File: config.mk
export PLATFORM = ihp-sg13g2
export DESIGN_NAME = register_arbiter
export DESIGN_NICKNAME = d
export VERILOG_FILES = /design/src/rtl/register_arbiter.sv
export SDC_FILE = /design/constraint.sdc
export NUM_CORES = 1
export LEC_CHECK = 0
export ABC_AREA = 1
export CORE_UTILIZATION = 40
export CTS_CLUSTER_DIAMETER = 100
export DETAILED_ROUTE_END_ITERATION = 10
export DONT_BUFFER_PORTS = 1
export REMOVE_ABC_BUFFERS = 1
export SLEW_MARGIN = 25
export SYNTH_ARGS = -nofsm -noshare
export SYNTH_HDL_FRONTEND = slang
export SYNTH_SLANG_ARGS = --single-unit
File: constraint.sdc
create_clock -name ipClk -period 1.19 [get_ports ipClk]
set_clock_uncertainty 0.2 [all_clocks]
set_input_delay 0.119 -clock ipClk [delete_from_list [all_inputs] [get_ports ipClk]]
set_output_delay 0.119 -clock ipClk [all_outputs]
set_load 0.005 [all_outputs]
File: src/rtl/register_arbiter.sv
`default_nettype none
// ============================================================================
//  Module      : register_arbiter
//  Description : Two-requester arbiter in front of a single register bus.
//                Each accepted transaction (read or write) is issued for one
//                cycle on the bus, then waits READ_LATENCY cycles for the
//                bus read data. That data is returned to the requester that
//                owns the transaction as a one-cycle RdValid strobe. A write
//                returns the register contents seen during its issue cycle,
//                which is the value before the write.
//                Ties between the two requesters alternate. A wins the first
//                tie after reset.
//  Revision    : 1.0 - initial release
// ----------------------------------------------------------------------------
//  Parameters
//    READ_LATENCY   register-bus read latency in cycles (legal 1..4)
//  Ports
//    ipClk          single clock, rising edge
//    ipReset        asynchronous active-low reset
//    ipA_Valid      requester A request
//    ipA_Address    requester A register address [7:0]
//    ipA_WrData     requester A write data [31:0]
//    ipA_WrEnable   requester A write flag (0 = read)
//    opA_Ready      requester A accept strobe (combinational)
//    opA_RdValid    requester A one-cycle response strobe
//    opA_RdData     requester A response data [31:0]
//    ipB_* / opB_*  requester B, identical to requester A
//    opAddress      register-bus address [7:0]
//    opWrData       register-bus write data [31:0]
//    opWrEnable     register-bus write strobe
//    ipRdData       register-bus read data [31:0]
//    opBusy         high whenever a transaction is in flight
// ============================================================================
module register_arbiter #(
    parameter int READ_LATENCY = 1
) (
    input  logic        ipClk,
    input  logic        ipReset,

    input  logic        ipA_Valid,
    input  logic [7:0]  ipA_Address,
    input  logic [31:0] ipA_WrData,
    input  logic        ipA_WrEnable,
    output logic        opA_Ready,
    output logic        opA_RdValid,
    output logic [31:0] opA_RdData,

    input  logic        ipB_Valid,
    input  logic [7:0]  ipB_Address,
    input  logic [31:0] ipB_WrData,
    input  logic        ipB_WrEnable,
    output logic        opB_Ready,
    output logic        opB_RdValid,
    output logic [31:0] opB_RdData,

    output logic [7:0]  opAddress,
    output logic [31:0] opWrData,
    output logic        opWrEnable,
    input  logic [31:0] ipRdData,

    output logic        opBusy
);

    // Out-of-range latencies are clamped into the legal window so the wait
    // counter can never be asked to count past its width.
    localparam int       c_latency  = (READ_LATENCY < 1) ? 1 :
                                      (READ_LATENCY > 4) ? 4 : READ_LATENCY;
    localparam logic [2:0] c_lastWait = 3'(c_latency - 1);

    typedef enum logic [1:0] {
        IDLE  = 2'd0,
        ISSUE = 2'd1,
        WAIT  = 2'd2
    } state_t;

    state_t      r_state;
    logic [2:0]  r_waitCnt;
    logic        r_lastGrantB;   // 1: B was granted most recently
    logic        r_ownerB;       // 1: transaction in flight belongs to B

    logic        w_idle;
    logic        w_grantA;
    logic        w_grantB;
    logic        w_accept;

    // ------------------------------------------------------------------------
    // Grant selection. A single requester always wins; on a tie the side that
    // was not granted last wins. Ready is also gated by ipReset so that no
    // handshake can be seen while reset is held, even though the state
    // register already reads IDLE.
    // ------------------------------------------------------------------------
    assign w_idle    = (r_state == IDLE);
    assign w_grantA  = ipA_Valid && (!ipB_Valid || r_lastGrantB);
    assign w_grantB  = ipB_Valid && !w_grantA;

    assign opA_Ready = ipReset && w_idle && w_grantA;
    assign opB_Ready = ipReset && w_idle && w_grantB;
    assign w_accept  = opA_Ready || opB_Ready;

    assign opBusy    = !w_idle;

    // ------------------------------------------------------------------------
    // Main FSM with registered bus and response outputs.
    // The bus address/data registers double as the captured request: they are
    // loaded on acceptance, drive the bus in ISSUE, and simply hold afterwards.
    // ------------------------------------------------------------------------
    always_ff @(posedge ipClk or negedge ipReset) begin
        if (!ipReset) begin
            r_state      <= IDLE;
            r_waitCnt    <= 3'd0;
            r_lastGrantB <= 1'b1;
            r_ownerB     <= 1'b0;
            opAddress    <= 8'd0;
            opWrData     <= 32'd0;
            opWrEnable   <= 1'b0;
            opA_RdValid  <= 1'b0;
            opA_RdData   <= 32'd0;
            opB_RdValid  <= 1'b0;
            opB_RdData   <= 32'd0;
        end else begin
            // Response strobes are single-cycle by default.
            opA_RdValid <= 1'b0;
            opB_RdValid <= 1'b0;

            case (r_state)
                IDLE: begin
                    if (w_accept) begin
                        r_state      <= ISSUE;
                        r_ownerB     <= opB_Ready;
                        r_lastGrantB <= opB_Ready;
                        if (opB_Ready) begin
                            opAddress  <= ipB_Address;
                            opWrData   <= ipB_WrData;
                            opWrEnable <= ipB_WrEnable;
                        end else begin
                            opAddress  <= ipA_Address;
                            opWrData   <= ipA_WrData;
                            opWrEnable <= ipA_WrEnable;
                        end
                    end
                end

                ISSUE: begin
                    // The write strobe lives for the ISSUE cycle only.
                    r_state    <= WAIT;
                    r_waitCnt  <= 3'd0;
                    opWrEnable <= 1'b0;
                end

                WAIT: begin
                    if (r_waitCnt == c_lastWait) begin
                        // Last WAIT cycle: the bus data now reflects the
                        // ISSUE-cycle read and is handed to the owner.
                        r_state <= IDLE;
                        if (r_ownerB) begin
                            opB_RdData  <= ipRdData;
                            opB_RdValid <= 1'b1;
                        end else begin
                            opA_RdData  <= ipRdData;
                            opA_RdValid <= 1'b1;
                        end
                    end else begin
                        r_waitCnt <= r_waitCnt + 3'd1;
                    end
                end

                default: begin
                    r_state    <= IDLE;
                    opWrEnable <= 1'b0;
                end
            endcase
        end
    end

endmodule
`default_nettype wire

**Yosys cells after proc, flatten, opt, wreduce, memory -nomap -nowiden**

Cells that the tools add are included.

- Register bits: 114
- Latch bits: 0
- Memory bits (writable): 0
- Memory bits (read-only): 0
- Input port bits: 118
- Output and inout bits: 110
- Word-level logic and storage cells: 54
- Memories kept: 0

- Add/subtract/negate cells: 1
- Multipliers: 0
- Divide/modulo/power cells: 0
- Magnitude comparators: 0
- Equal/unequal tests: 5
- Shift-type cells: 0
- Multiplexer cells: 16
- Bitwise operators: 2
- Reduce and logical (&&, ||, !) cells: 19

Operators by type and width:

| operator | number |
|---|---|
| $mux 32 | 1 |
| $mux 1 | 8 |
| $mux 8 | 1 |
| $reduce_and 2->1 | 4 |
| $pmux 2 s3 | 1 |
| $pmux 3 s2 | 1 |
| $reduce_and 3->1 | 2 |
| $logic_and 1x1->1 | 5 |
| $mux 2 | 2 |
| $ne 2x2->1 const B | 2 |
| $add 3x1->3 const B | 1 |
| $logic_not 1->1 | 3 |
| $logic_not 3->1 | 1 |
| $mux 3 | 1 |
| $eq 2x1->1 const B | 1 |
| $eq 2x2->1 const B | 1 |
| $logic_not 2->1 | 1 |
| $logic_or 1x1->1 | 2 |
| $ne 2x1->1 const B | 1 |
| $not 1->1 | 2 |
| $pmux 1 s2 | 1 |
| $reduce_bool 2->1 | 1 |

**Longest topological paths before layout**

Gate-level depths: netlist (run 1).

- Depth in word-level cells: 9
- Mapped depth: 8
- Depth with buffers taken out: 7

**Worst setup path before layout (run 1)**

Ideal clock, no wire load.

- Path kind: register to register
- From: register r_state[0]
- To: register opAddress[0]
- Library setup time: 0.119 ns
- Data arrival time: 0.712 ns
- Required time: 0.871 ns
- Path slack: 0.160 ns
- Stages on the path, launching flop included: 8
- Buffers on the path: 2
- Period minus slack after synthesis: 1.030 ns
- Cell sequence: dfrbpq_1 -> nor3_2 -> nand2_1 -> buf_4 -> inv_4 -> buf_2 -> nand2_1 -> nand3_1

- Longest elaborated chain between the ends: 5
- Elaborated cells between the ends (all ways): 7
- Classes of those cells: 1 x mux; 6 x reduce/logical

Ends and longest elaborated chain:

| what | line | source |
|---|---|---|
| from (decl) | 76 | `state_t r_state;` |
| from (signal assigned) | 109 | `r_state <= IDLE;` |
| from (signal assigned) | 128 | `r_state <= ISSUE;` |
| from (signal assigned) | 145 | `r_state <= WAIT;` |
| $logic_not 2->1 * | 92 | `assign w_idle = (r_state == IDLE);` |
| $logic_and 1x1->1 * (2 in series) | 97 | `assign opB_Ready = ipReset && w_idle && w_grantB;` |
| net opB_Ready | 52 | `output logic opB_Ready,` |
| $logic_or 1x1->1 | 98 | `assign w_accept = opA_Ready \|\| opB_Ready;` |
| $reduce_and 2->1 (no source line) | - |  |
| to (signal assigned) | 132 | `opAddress <= ipB_Address;` |
| to (signal assigned) | 136 | `opAddress <= ipA_Address;` |
| to (decl) | 56 | `output logic [7:0] opAddress,` |

The timed path passes the listed nets; every way through them passes the cells marked *.
A chain may end at the register's enable or synchronous reset.

**Worst setup path in the final report (run 1)**

- From: register r_state[0]
- To: output opB_Ready

- Longest elaborated chain between the ends: 3

Ends and longest elaborated chain:

| what | line |
|---|---|
| $logic_not 2->1 | 92 |
| $logic_and 1x1->1 (2 in series) | 97 |
| to (decl) | 52 |

No other way between the ends.

==> impl_results.md, run 1 <==
* Antenna Nets Post-Route at 0
* Die footprint at roughly 34000 um2
* Proportion of layout cells with a drive suffix above 1 at between 10% and 20%
* Post-synthesis register bit count at about 110
* DR iter-0 viols at between 300 and 400
* Tmin final at around 1.3 ns
* Slew Limit Headroom at 93.1%
* Die height at about 180 um
* PortBufs at 0
* TritonCTS clock tree: done
* LEAKAGE at 690 nW
* Initial core utilization at between 40% and 50%
* Max-Cap Viols at 0
* FMAX at between 700 and 800 MHz
* GRT busiest layer: Metal2
* Clk Latency, worst-skew pair at around 0.36 ns
* Worst hold slack at -0.338 ns
* WL per Instance at between 30 and 40 um
* Pwr per Cell Area at ~1300 nW/um2
* PnR worst setup slack at -0.136 ns
* Taps Inserted at 0
* GRT Residual Overflow at 0
* Vias per inst at 6.18
* Dpl cells at ~560
* # IOs at ~230
* Final WL at about 26 mm
* Worst path slowest cell: dfrbpq_2
* DRC at 0
* GRT Util Overall at 10.2%
* GR Util Metal4 at under 10%
* Ant diodes at 0
* Final number of setup-violating endpoints at a little over 80
* CTS H-tree depth at 5
* Max-slew violations at 0
* Maximum vdd drop at ~21000 uV
* CP startpoint kind: flop
* Final period utilization at 111%
* Max-fanout violation count at 1
* Root Buffer: buf_8
* # rows at 39
* Post-Route Setup TNS at -3.58 ns
* Fin util at between 60% and 70%
* Synth Area per Inst at 17.2 um2
* # fillers at 977
* P&R area growth vs syn at 50.6%
* Hpwl dp at 15.7 mm
* Yosys warns at 1
* Worst Path Buf+Inv at 4
* HP Class: in -> async
* Vias at around 4600
* RSZ-0062 raised after global routing: true
* CTS buffer count at 49
* Vias in the first global route at between 4000 and 5000
* Failing checks: hold timing, fanout limit, setup timing
* Top delay family on crit path: buffers and inverters
* Worst-margin pin slew at around 0.17 ns
* First-pass GRT wire length at ~38 mm
* Critical path arrival at 1.01 ns
* Hold Vio Cnt, Final at about 120
* Crit Path Max Fanout at 3
* Setup CP Type: reg -> out
* Metal2 GRT Util at 24.8%
* Placer congestion estimate at ~0.63
* Element type at the critical path end: output pin
* Initial antenna violation count at 0
* DRT Pass-1 Iters at 5
* Post-Layout Cell Count at approximately 750
* Worst Path Required at around 0.87 ns
* Outcome: finished with violations
* CP most frequent cell: buf_8
* Core region area at between 20000 and 25000 um2
* Nets at between 800 and 900
* Synthesized instance count at 514
* Count of cell types in the netlist at 17
* GR Util Metal3 at between 10% and 20%
* Die width at about 180 um
* Tot Pwr at 16.8 mW
* CP Cell Sequence: nor3_2, nand2_2, buf_8, inv_8, buf_16, buf_8
* Mapped Area at ~9000 um2
* Sequential fraction of the synthesis area at between 60% and 70%
* Clock sinks at about 110
* CTS clock-pin slew for the worst setup and hold paths at ~0.020 ns
* Crit path largest cell delay at 0.18 ns
* Largest net degree at the start of global routing at ~120
* Clock Tree Buf Depth at 3
-- logic make-up (layout without fill, tap and decap cells) --
logic type | Yosys count | in the layout | synth area share (%)
compound gates | 73 | 73 | 7.47
simple gates | 249 | 249 | 22.5
buf+inv | 78 | 309 | 7.08
flops | 114 | 114 | 63.0
-- path summary, 6_finish.rpt --
path                                startpoint             end  depth (start not counted)  slack (ns)
max in group asynchronous              ipReset  opB_RdData[19]                          0        1.04
worst min-delay path                   ipReset    opAddress[7]                          0       -0.34
worst max-delay path                r_state[0]       opB_Ready                          6       -0.14
worst max register to register      r_state[0]    opAddress[6]                          8       -0.13
worst min register to register  opB_RdData[15]  opB_RdData[15]                          2        0.10
min in group ipClk                   ipA_Valid      opWrEnable                          5       -0.17
-- timing repair --
action / CTS / global route
hold endpoints to repair: 220 / 116
pin swaps: 3 / 2
gates resized for setup: 28 / 9
hold buffers: 113 / 1
endpoints found under the setup margin: 8 / 110
setup buffers: 10 / 0
-- worst register-to-register path, delay by kind of cell, from the launching register on --
kind	cells	stage delay, ns
simple gates	4	0.39
buf+inv	4	0.40
flops	1	0.18
-- power breakdown --
part | total (mW) | switching, mW | internal (mW)
clock | 5.60 | 1.59 | 4.01
combinational | 2.49 | 1.18 | 1.31
sequential | 8.69 | 1.04 | 7.65
-- routing by layer --
layer / wire, um / vias up / share of wire, %
Metal1: - / 2216 / -
Metal5: 86 / - / 0.33
Metal2: 12800 / 2150 / 50
Metal4: 1480 / 16 / 5.8
Metal3: 11300 / 221 / 44
-- cells in the mapped netlist (all sizes together) --
| cell type | n | area [um2] |
|---|---|---|
| nor3 | 2 | 32.7 |
| nand4 | 1 | 10.9 |
| inv | 46 | 265 |
| nor2b | 3 | 27.2 |
| o21ai | 68 | 617 |
| dfrbpq | 114 | 5580 |
| nand3 | 83 | 753 |
| nand2b | 1 | 9.07 |
| nor2 | 6 | 43.5 |
| a21oi | 5 | 45.4 |
| nand2 | 153 | 1110 |
| buf | 32 | 363 |
-- area by class of cell --
cell class	count	area [um2]	area share, %
Sequential cell	114	5590	41.8
Timing Repair Buffer	200	3240	24.2
Multi-Input combinational cell	322	2670	20.0
Clock buffer	49	1500	11.3
Inverter	46	279	2.09
Clock inverter	14	76.2	0.571
-- cell usage in the layout, fill, tap and decap left out, drive strengths merged --
cell type	instances
buf	135
o21ai	68
dlygate4sd3	114
nor2b	3
a21oi	5
nand2b	1
nor2	6
inv	60
nor3	2
nand2	153
nand3	83
nand4	1
dfrbpq	114
-- stage by stage --
| step | hold slack, ns | worst slack (ns) | instance area [um2] |
|---|---|---|---|
| floorplan | 0.0160 | -1.01 | 8500 |
| global placement | 0.0466 | 0.0165 | 9600 |
| detailed placement | 0.0515 | -0.0311 | 9600 |
| CTS | -0.307 | -0.146 | 13300 |
| global route | -0.337 | -0.212 | 13400 |
| finish | -0.338 | -0.136 | 13400 |
-- flip-flops by register name, summed over array words and instances (netlist names) --
| register | flops |
|---|---|
| r_ownerB | 1 |
| r_state | 2 |
| opB_RdValid | 1 |
| opAddress | 8 |
| r_waitCnt | 3 |
| opA_RdValid | 1 |
| opA_RdData | 32 |
| opWrData | 32 |
| opB_RdData | 32 |
| opWrEnable | 1 |
| r_lastGrantB | 1 |
(Power assumes the default switching activity.)
==> run 2: changes to the inputs <==
- CORE_ASPECT_RATIO: default -> 0.6
==> impl_results.md, run 2 (synthesized netlist as in run 1, its figures left out) <==
* Setup CP Type: reg -> reg
* Final WL at ~25 mm
* # IOs at 228
* Final period utilization at 120%
* Crit Path Max Fanout at 8
* FMAX at around 700 MHz
* Element type at the critical path end: flop
* CP most frequent cell: buf_8
* Placer congestion estimate at 0.581
* CP Cell Sequence: buf_1, buf_8, inv_2, nand2_2, inv_2, nand3_1, buf_4, buf_8, buf_2, buf_8, buf_2, o21ai_1
* DR iter-0 viols at 271
* Max-slew violations at 0
* Outcome: finished with violations
* DRC at 0
* Nets at approximately 860
* Ant diodes at 0
* Die height at 150 um
* Hold Vio Cnt, Final at 117
* HP Class: in -> async
* PnR worst setup slack at -0.234 ns
* CP startpoint kind: flop
* Clock sinks at about 110
* Clk Latency, worst-skew pair at between 0.3 and 0.4 ns
* Max-Cap Viols at 0
* Post-Route Setup TNS at -14.96 ns
* DRT Pass-1 Iters at 4
* Post-Layout Cell Count at approximately 760
* Worst-margin pin slew at 0.166 ns
* Dpl cells at around 560
* GRT Util Overall at under 10%
* First-pass GRT wire length at 35.7 mm
* Die footprint at ~34000 um2
* RSZ-0062 raised after global routing: true
* TritonCTS clock tree: done
* Maximum vdd drop at ~17000 uV
* CTS H-tree depth at 5
* Largest net degree at the start of global routing at about 120
* Clock Tree Buf Depth at 3
* Proportion of layout cells with a drive suffix above 1 at about a fifth
* Root Buffer: buf_8
* Pwr per Cell Area at approximately 1200 nW/um2
* Fin util at 64.0%
* Core region area at approximately 22000 um2
* Initial antenna violation count at 0
* Worst path slowest cell: dfrbpq_2
* WL per Instance at approximately 33 um
* # rows at 30
* Antenna Nets Post-Route at 0
* Register Area at 5590 um2
* Final number of setup-violating endpoints at roughly 110
* Slew Limit Headroom at just over 90%
* Crit path largest cell delay at between 0.15 and 0.2 ns
* Initial core utilization at approximately two fifths
* Failing checks: hold timing, fanout limit, setup timing
* Multi-input combinational cell area at around 2700 um2
* Vias at ~4600
* Hpwl dp at 15.8 mm
* Die width at roughly 230 um
* Max-fanout violation count at 1
* Vias per inst at about 6.1
* Dpl cell area at about 9400 um2
* # fillers at 913
* GRT Residual Overflow at 0
* Largest registers in the final layout: opA_RdData (32), opB_RdData (32), opWrData (32)
* Most common cell after layout, fill and taps aside: nand2_1
* Commonest non-fill, non-tap cells in the layout: nand2_1 (138), dlygate4sd3_1 (114), dfrbpq_1 (112)
* LEAKAGE at about 670 nW
* Taps Inserted at 0
* Critical path arrival at roughly 1.5 ns
* CTS buffer count at 49
* Final design area excluding fillers at roughly 14000 um2
* Worst hold slack at -0.333 ns
* CTS clock-pin slew for the worst setup and hold paths at approximately 0.020 ns
* Vias in the first global route at about 4600
* Worst Path Required at roughly 1.2 ns
* Tmin final at between 1 and 1.5 ns
* PortBufs at 0
* P&R area growth vs syn at 56.7%
[run 2: cell types whose count changed in the layout (fill, tap and decap cells not counted), sizes merged]
cell | before | now
buf | 135 | 148
[run 2: worst max-delay path, delay by kind of cell, from the launching register on]
kind / cells / cell delay (ns)
buffers and inverters: 9 / 0.69
AND/OR/NAND/NOR: 2 / 0.16
flip-flops: 1 / 0.18
AO/OA/AOI/OAI: 1 / 0.07
[run 2: path summary, 6_finish.rpt]
kind | slack (ns) | startpoint | cells after the start | to
setup / recovery | -0.23 | r_state[0] | 12 | opB_RdData[11]
setup reg to reg | -0.23 | r_state[0] | 12 | opB_RdData[11]
hold / removal | -0.33 | ipReset | 0 | opA_RdData[4]
min in group ipClk | -0.16 | ipA_Valid | 5 | opWrEnable
hold reg to reg | 0.10 | r_waitCnt[2] | 1 | r_waitCnt[2]
max in group asynchronous | 1.04 | ipReset | 0 | opWrData[25]
[run 2: metal layers]
layer / GRT usage, % / routed length [um]
Metal2: 24.8 / 14000
Metal3: 13.7 / 9870
Metal4: 0.0666 / 895
Metal5: 0 / 6
[run 2: final cells by class]
cell class	count	share of cell area [%]
Sequential cell	114	40.2
Timing Repair Buffer	213	26.9
Multi-Input combinational cell	322	19.5
Clock buffer	49	10.8
Inverter	46	2.02
Clock inverter	14	0.549
[run 2: stage by stage]
step                      hold WS (ns)  power (mW)  setup WS, ns
after floorplan                 0.0160        9.39         -1.01
after global placement          0.0470        10.4       -0.0741
after detailed placement        0.0484        10.6        -0.103
after CTS                       -0.328        16.6        -0.239
after global routing            -0.333        17.7        -0.284
final                           -0.333        17.0        -0.234
[run 2: power breakdown]
part           switching, mW  total, mW  internal [mW]
Sequential             0.998       8.64           7.64
Clock                   1.59       5.60           4.01
Combinational           1.23       2.77           1.55
[run 2: timing repair]
item	in CTS	in global routing
pin swaps	7	17
setup endpoints to repair	82	110
setup buffers	23	15
gates resized for setup	46	73
hold buffers	113	1
hold endpoints to repair	221	117
==> run 3: changes to the inputs <==
- ABC_AREA: 1 -> 0
==> impl_results.md, run 3 <==
* Die height at between 100 and 150 um
* CTS clock-pin slew for the worst setup and hold paths at around 0.02 ns
* Dpl cells at 403
* # fillers at just under 900
* Initial core utilization at 41.6%
* Maximum vdd drop at 14000 uV
* CTS H-tree depth at 5
* Count of cell types in the netlist at 27
* Flop pwr share at 50.7%
* Worst Path Required at 0.87 ns
* Max-fanout violation count at 1
* Final period utilization at 126%
* TritonCTS clock tree: done
* Element type at the critical path end: output pin
* Critical path arrival at roughly 1.2 ns
* Final number of setup-violating endpoints at 110
* Max-Cap Viols at 0
* Most common cell after layout, fill and taps aside: dlygate4sd3_1
* # rows at 29
* GRT Residual Overflow at 0
* Final WL at approximately 23 mm
* Synth Area per Inst at 23.4 um2
* Largest registers in the final layout: opA_RdData (32), opB_RdData (32), opWrData (32)
* PnR worst setup slack at -0.305 ns
* Pre-CTS setup slack at -0.153 ns
* DRT Pass-1 Iters at 4
* Clk Latency, worst-skew pair at between 0.3 and 0.4 ns
* Proportion of layout cells with a drive suffix above 1 at about 19%
* DRC at 0
* Sequential fraction of the synthesis area at 64.8%
* Failing checks: hold timing, fanout limit, setup timing
* RSZ-0062 raised after global routing: true
* Vias in the first global route at 3949
* Hold Vio Cnt, Final at ~120
* Vias per inst at between 6 and 7
* Yosys top cell area share at between 60% and 70%
* Vias at ~3800
* Setup CP Type: reg -> out
* Max-slew violations at 0
* Int Pwr at roughly 14 mW
* Post-Layout Cell Count at ~600
* CP startpoint kind: flop
* Largest net degree at the start of global routing at 120
* Crit path largest cell delay at 0.20 ns
* First-pass GRT wire length at around 33 mm
* Switch Pwr at approximately 3.6 mW
* CP startpoint: r_state[0]
* Die footprint at 33400 um2
* Worst-margin pin slew at roughly 0.19 ns
* CP Cell Sequence: buf_2, nor2_2, and4_1, buf_8, buf_16, buf_16, buf_8
* GRT Util Overall at about 8.9%
* Tot Pwr at 17.2 mW
* Synth top cells by count: dfrbpq_1 (114), mux2_1 (61), inv_1 (48)
* Clock Tree Buf Depth at 3
* Ant diodes at 0
* Commonest non-fill, non-tap cells in the layout: dlygate4sd3_1 (116), dfrbpq_1 (114), mux2_1 (61)
* RR Startpoint: r_state[0]
* Clk pwr share at ~32%
* Count leader, synth: dfrbpq_1
* Sw frac at about a fifth
* Synth area leaders: dfrbpq_1 (65%), mux2_1 (13%), a22oi_1 (5.0%)
* Taps Inserted at 0
* FMAX at 669 MHz
* Root Buffer: buf_8
* # IOs at roughly 230
* Combinational fraction of design power at approximately 17%
* P&R area growth vs syn at 53.7%
* CTS buffer count at 49
* Worst reg2reg endpoint: opWrData[31]
* Initial antenna violation count at 0
* DR iter-0 viols at between 200 and 250
* HP Class: in -> async
* Mapped Area at about 8600 um2
* Antenna Nets Post-Route at 0
* WL per Instance at approximately 38 um
* Nets at 714
* Post-synthesis register bit count at ~110
* Top_reg_cell synth: dfrbpq_1
* Synthesized instance count at 369
* Worst path slowest cell: and4_1
* Yosys warns at 1
* Tmin final at roughly 1.5 ns
* Post-Route Setup TNS at -17.34 ns
* PortBufs at 0
* Placer congestion estimate at between 0.5 and 0.6
* Synth area leader: dfrbpq_1
* Crit Path Max Fanout at 3
* Pwr per Cell Area at between 1000 and 1500 nW/um2
* Slew Limit Headroom at 92.5%
* Die width at roughly 220 um
* LEAKAGE at 636 nW
* Outcome: finished with violations
* Worst hold slack at -0.333 ns
* Reg-to-reg slack, setup at -0.27 ns
* Hpwl dp at 15.0 mm
* Reg2Reg Depth at 8
* Core region area at 20700 um2
* Clock sinks at 114
## run 3: cell count changes after synthesis, sizes merged, moves of 2 or more
| cell | change |
|---|---|
| a22oi | +40 |
| and2 | +2 |
| buf | -9 |
| inv | +2 |
| mux2 | +64 |
| nand2 | -149 |
| nand2b | +4 |
| nand3 | -79 |
| nor2 | -3 |
| nor2b | -2 |
| nor3 | +5 |
| o21ai | -25 |
## run 3: power by group through the flow
stage / clock network [mW] / registers (mW) / logic (mW)
after floorplan: 0 / 8.30 / 1.41
after global placement: 0 / 8.77 / 2.04
after detailed placement: 0 / 8.75 / 2.17
after CTS: 5.59 / 8.76 / 2.70
after global routing: 5.82 / 8.91 / 3.18
final: 5.56 / 8.72 / 2.94
## run 3: critical path: cells and delay by family, from the launching register on
kind | cells | cell delay (ns)
buffers and inverters | 5 | 0.37
flip-flops | 1 | 0.18
AND/OR/NAND/NOR | 2 | 0.27
## run 3: repair_timing
item | CTS | global route
setup endpoints to repair | 97 | 112
pin swaps | 7 | 5
gates resized for setup | 38 | 20
hold endpoints to repair | 221 | 131
hold buffers | 101 | 15
setup buffers | 30 | 6
## run 3: per-layer routing
layer	GRT usage, %	vias to the layer above	routed length, um
Metal1	-	1851	-
Metal2	23.6	1801	13000
Metal3	13.4	97	9500
Metal4	0.0816	3	729
Metal5	0	-	7
## run 3: worst max path at each step
stage | endpoint | slack (ns)
floorplan | opAddress[0] | -0.56
global placement | opWrData[5] | -0.09
detailed placement | opWrData[17] | -0.15
CTS | opA_Ready | -0.27
global route | opB_Ready | -0.39
finish | opA_Ready | -0.30
## run 3: cells by family (layout without fill, tap and decap cells)
group	Yosys count	in the layout	synth area share (%)
flip-flops	114	114	64.8
AO/OA/AOI/OAI	89	89	10.2
buffers and inverters	71	310	7.83
multiplexers	64	64	13.5
AND/OR/NAND/NOR	31	31	3.56
## run 3: layout make-up
| cell class | instances | area (um2) | area share [%] |
|---|---|---|---|
| Multi-Input combinational cell | 184 | 2390 | 18.0 |
| Sequential cell | 114 | 5580 | 42.2 |
| Clock buffer | 49 | 1500 | 11.4 |
| Clock inverter | 14 | 76.2 | 0.575 |
| Inverter | 48 | 274 | 2.07 |
| Timing Repair Buffer | 199 | 3420 | 25.8 |
## run 3: stage by stage
step | instance area, um2 | utilization (%)
global placement | 9010 | 43.5
floorplan | 8200 | -
finish | 13200 | 63.9
CTS | 12800 | 61.8
global route | 13200 | 63.9
detailed placement | 9010 | 43.5
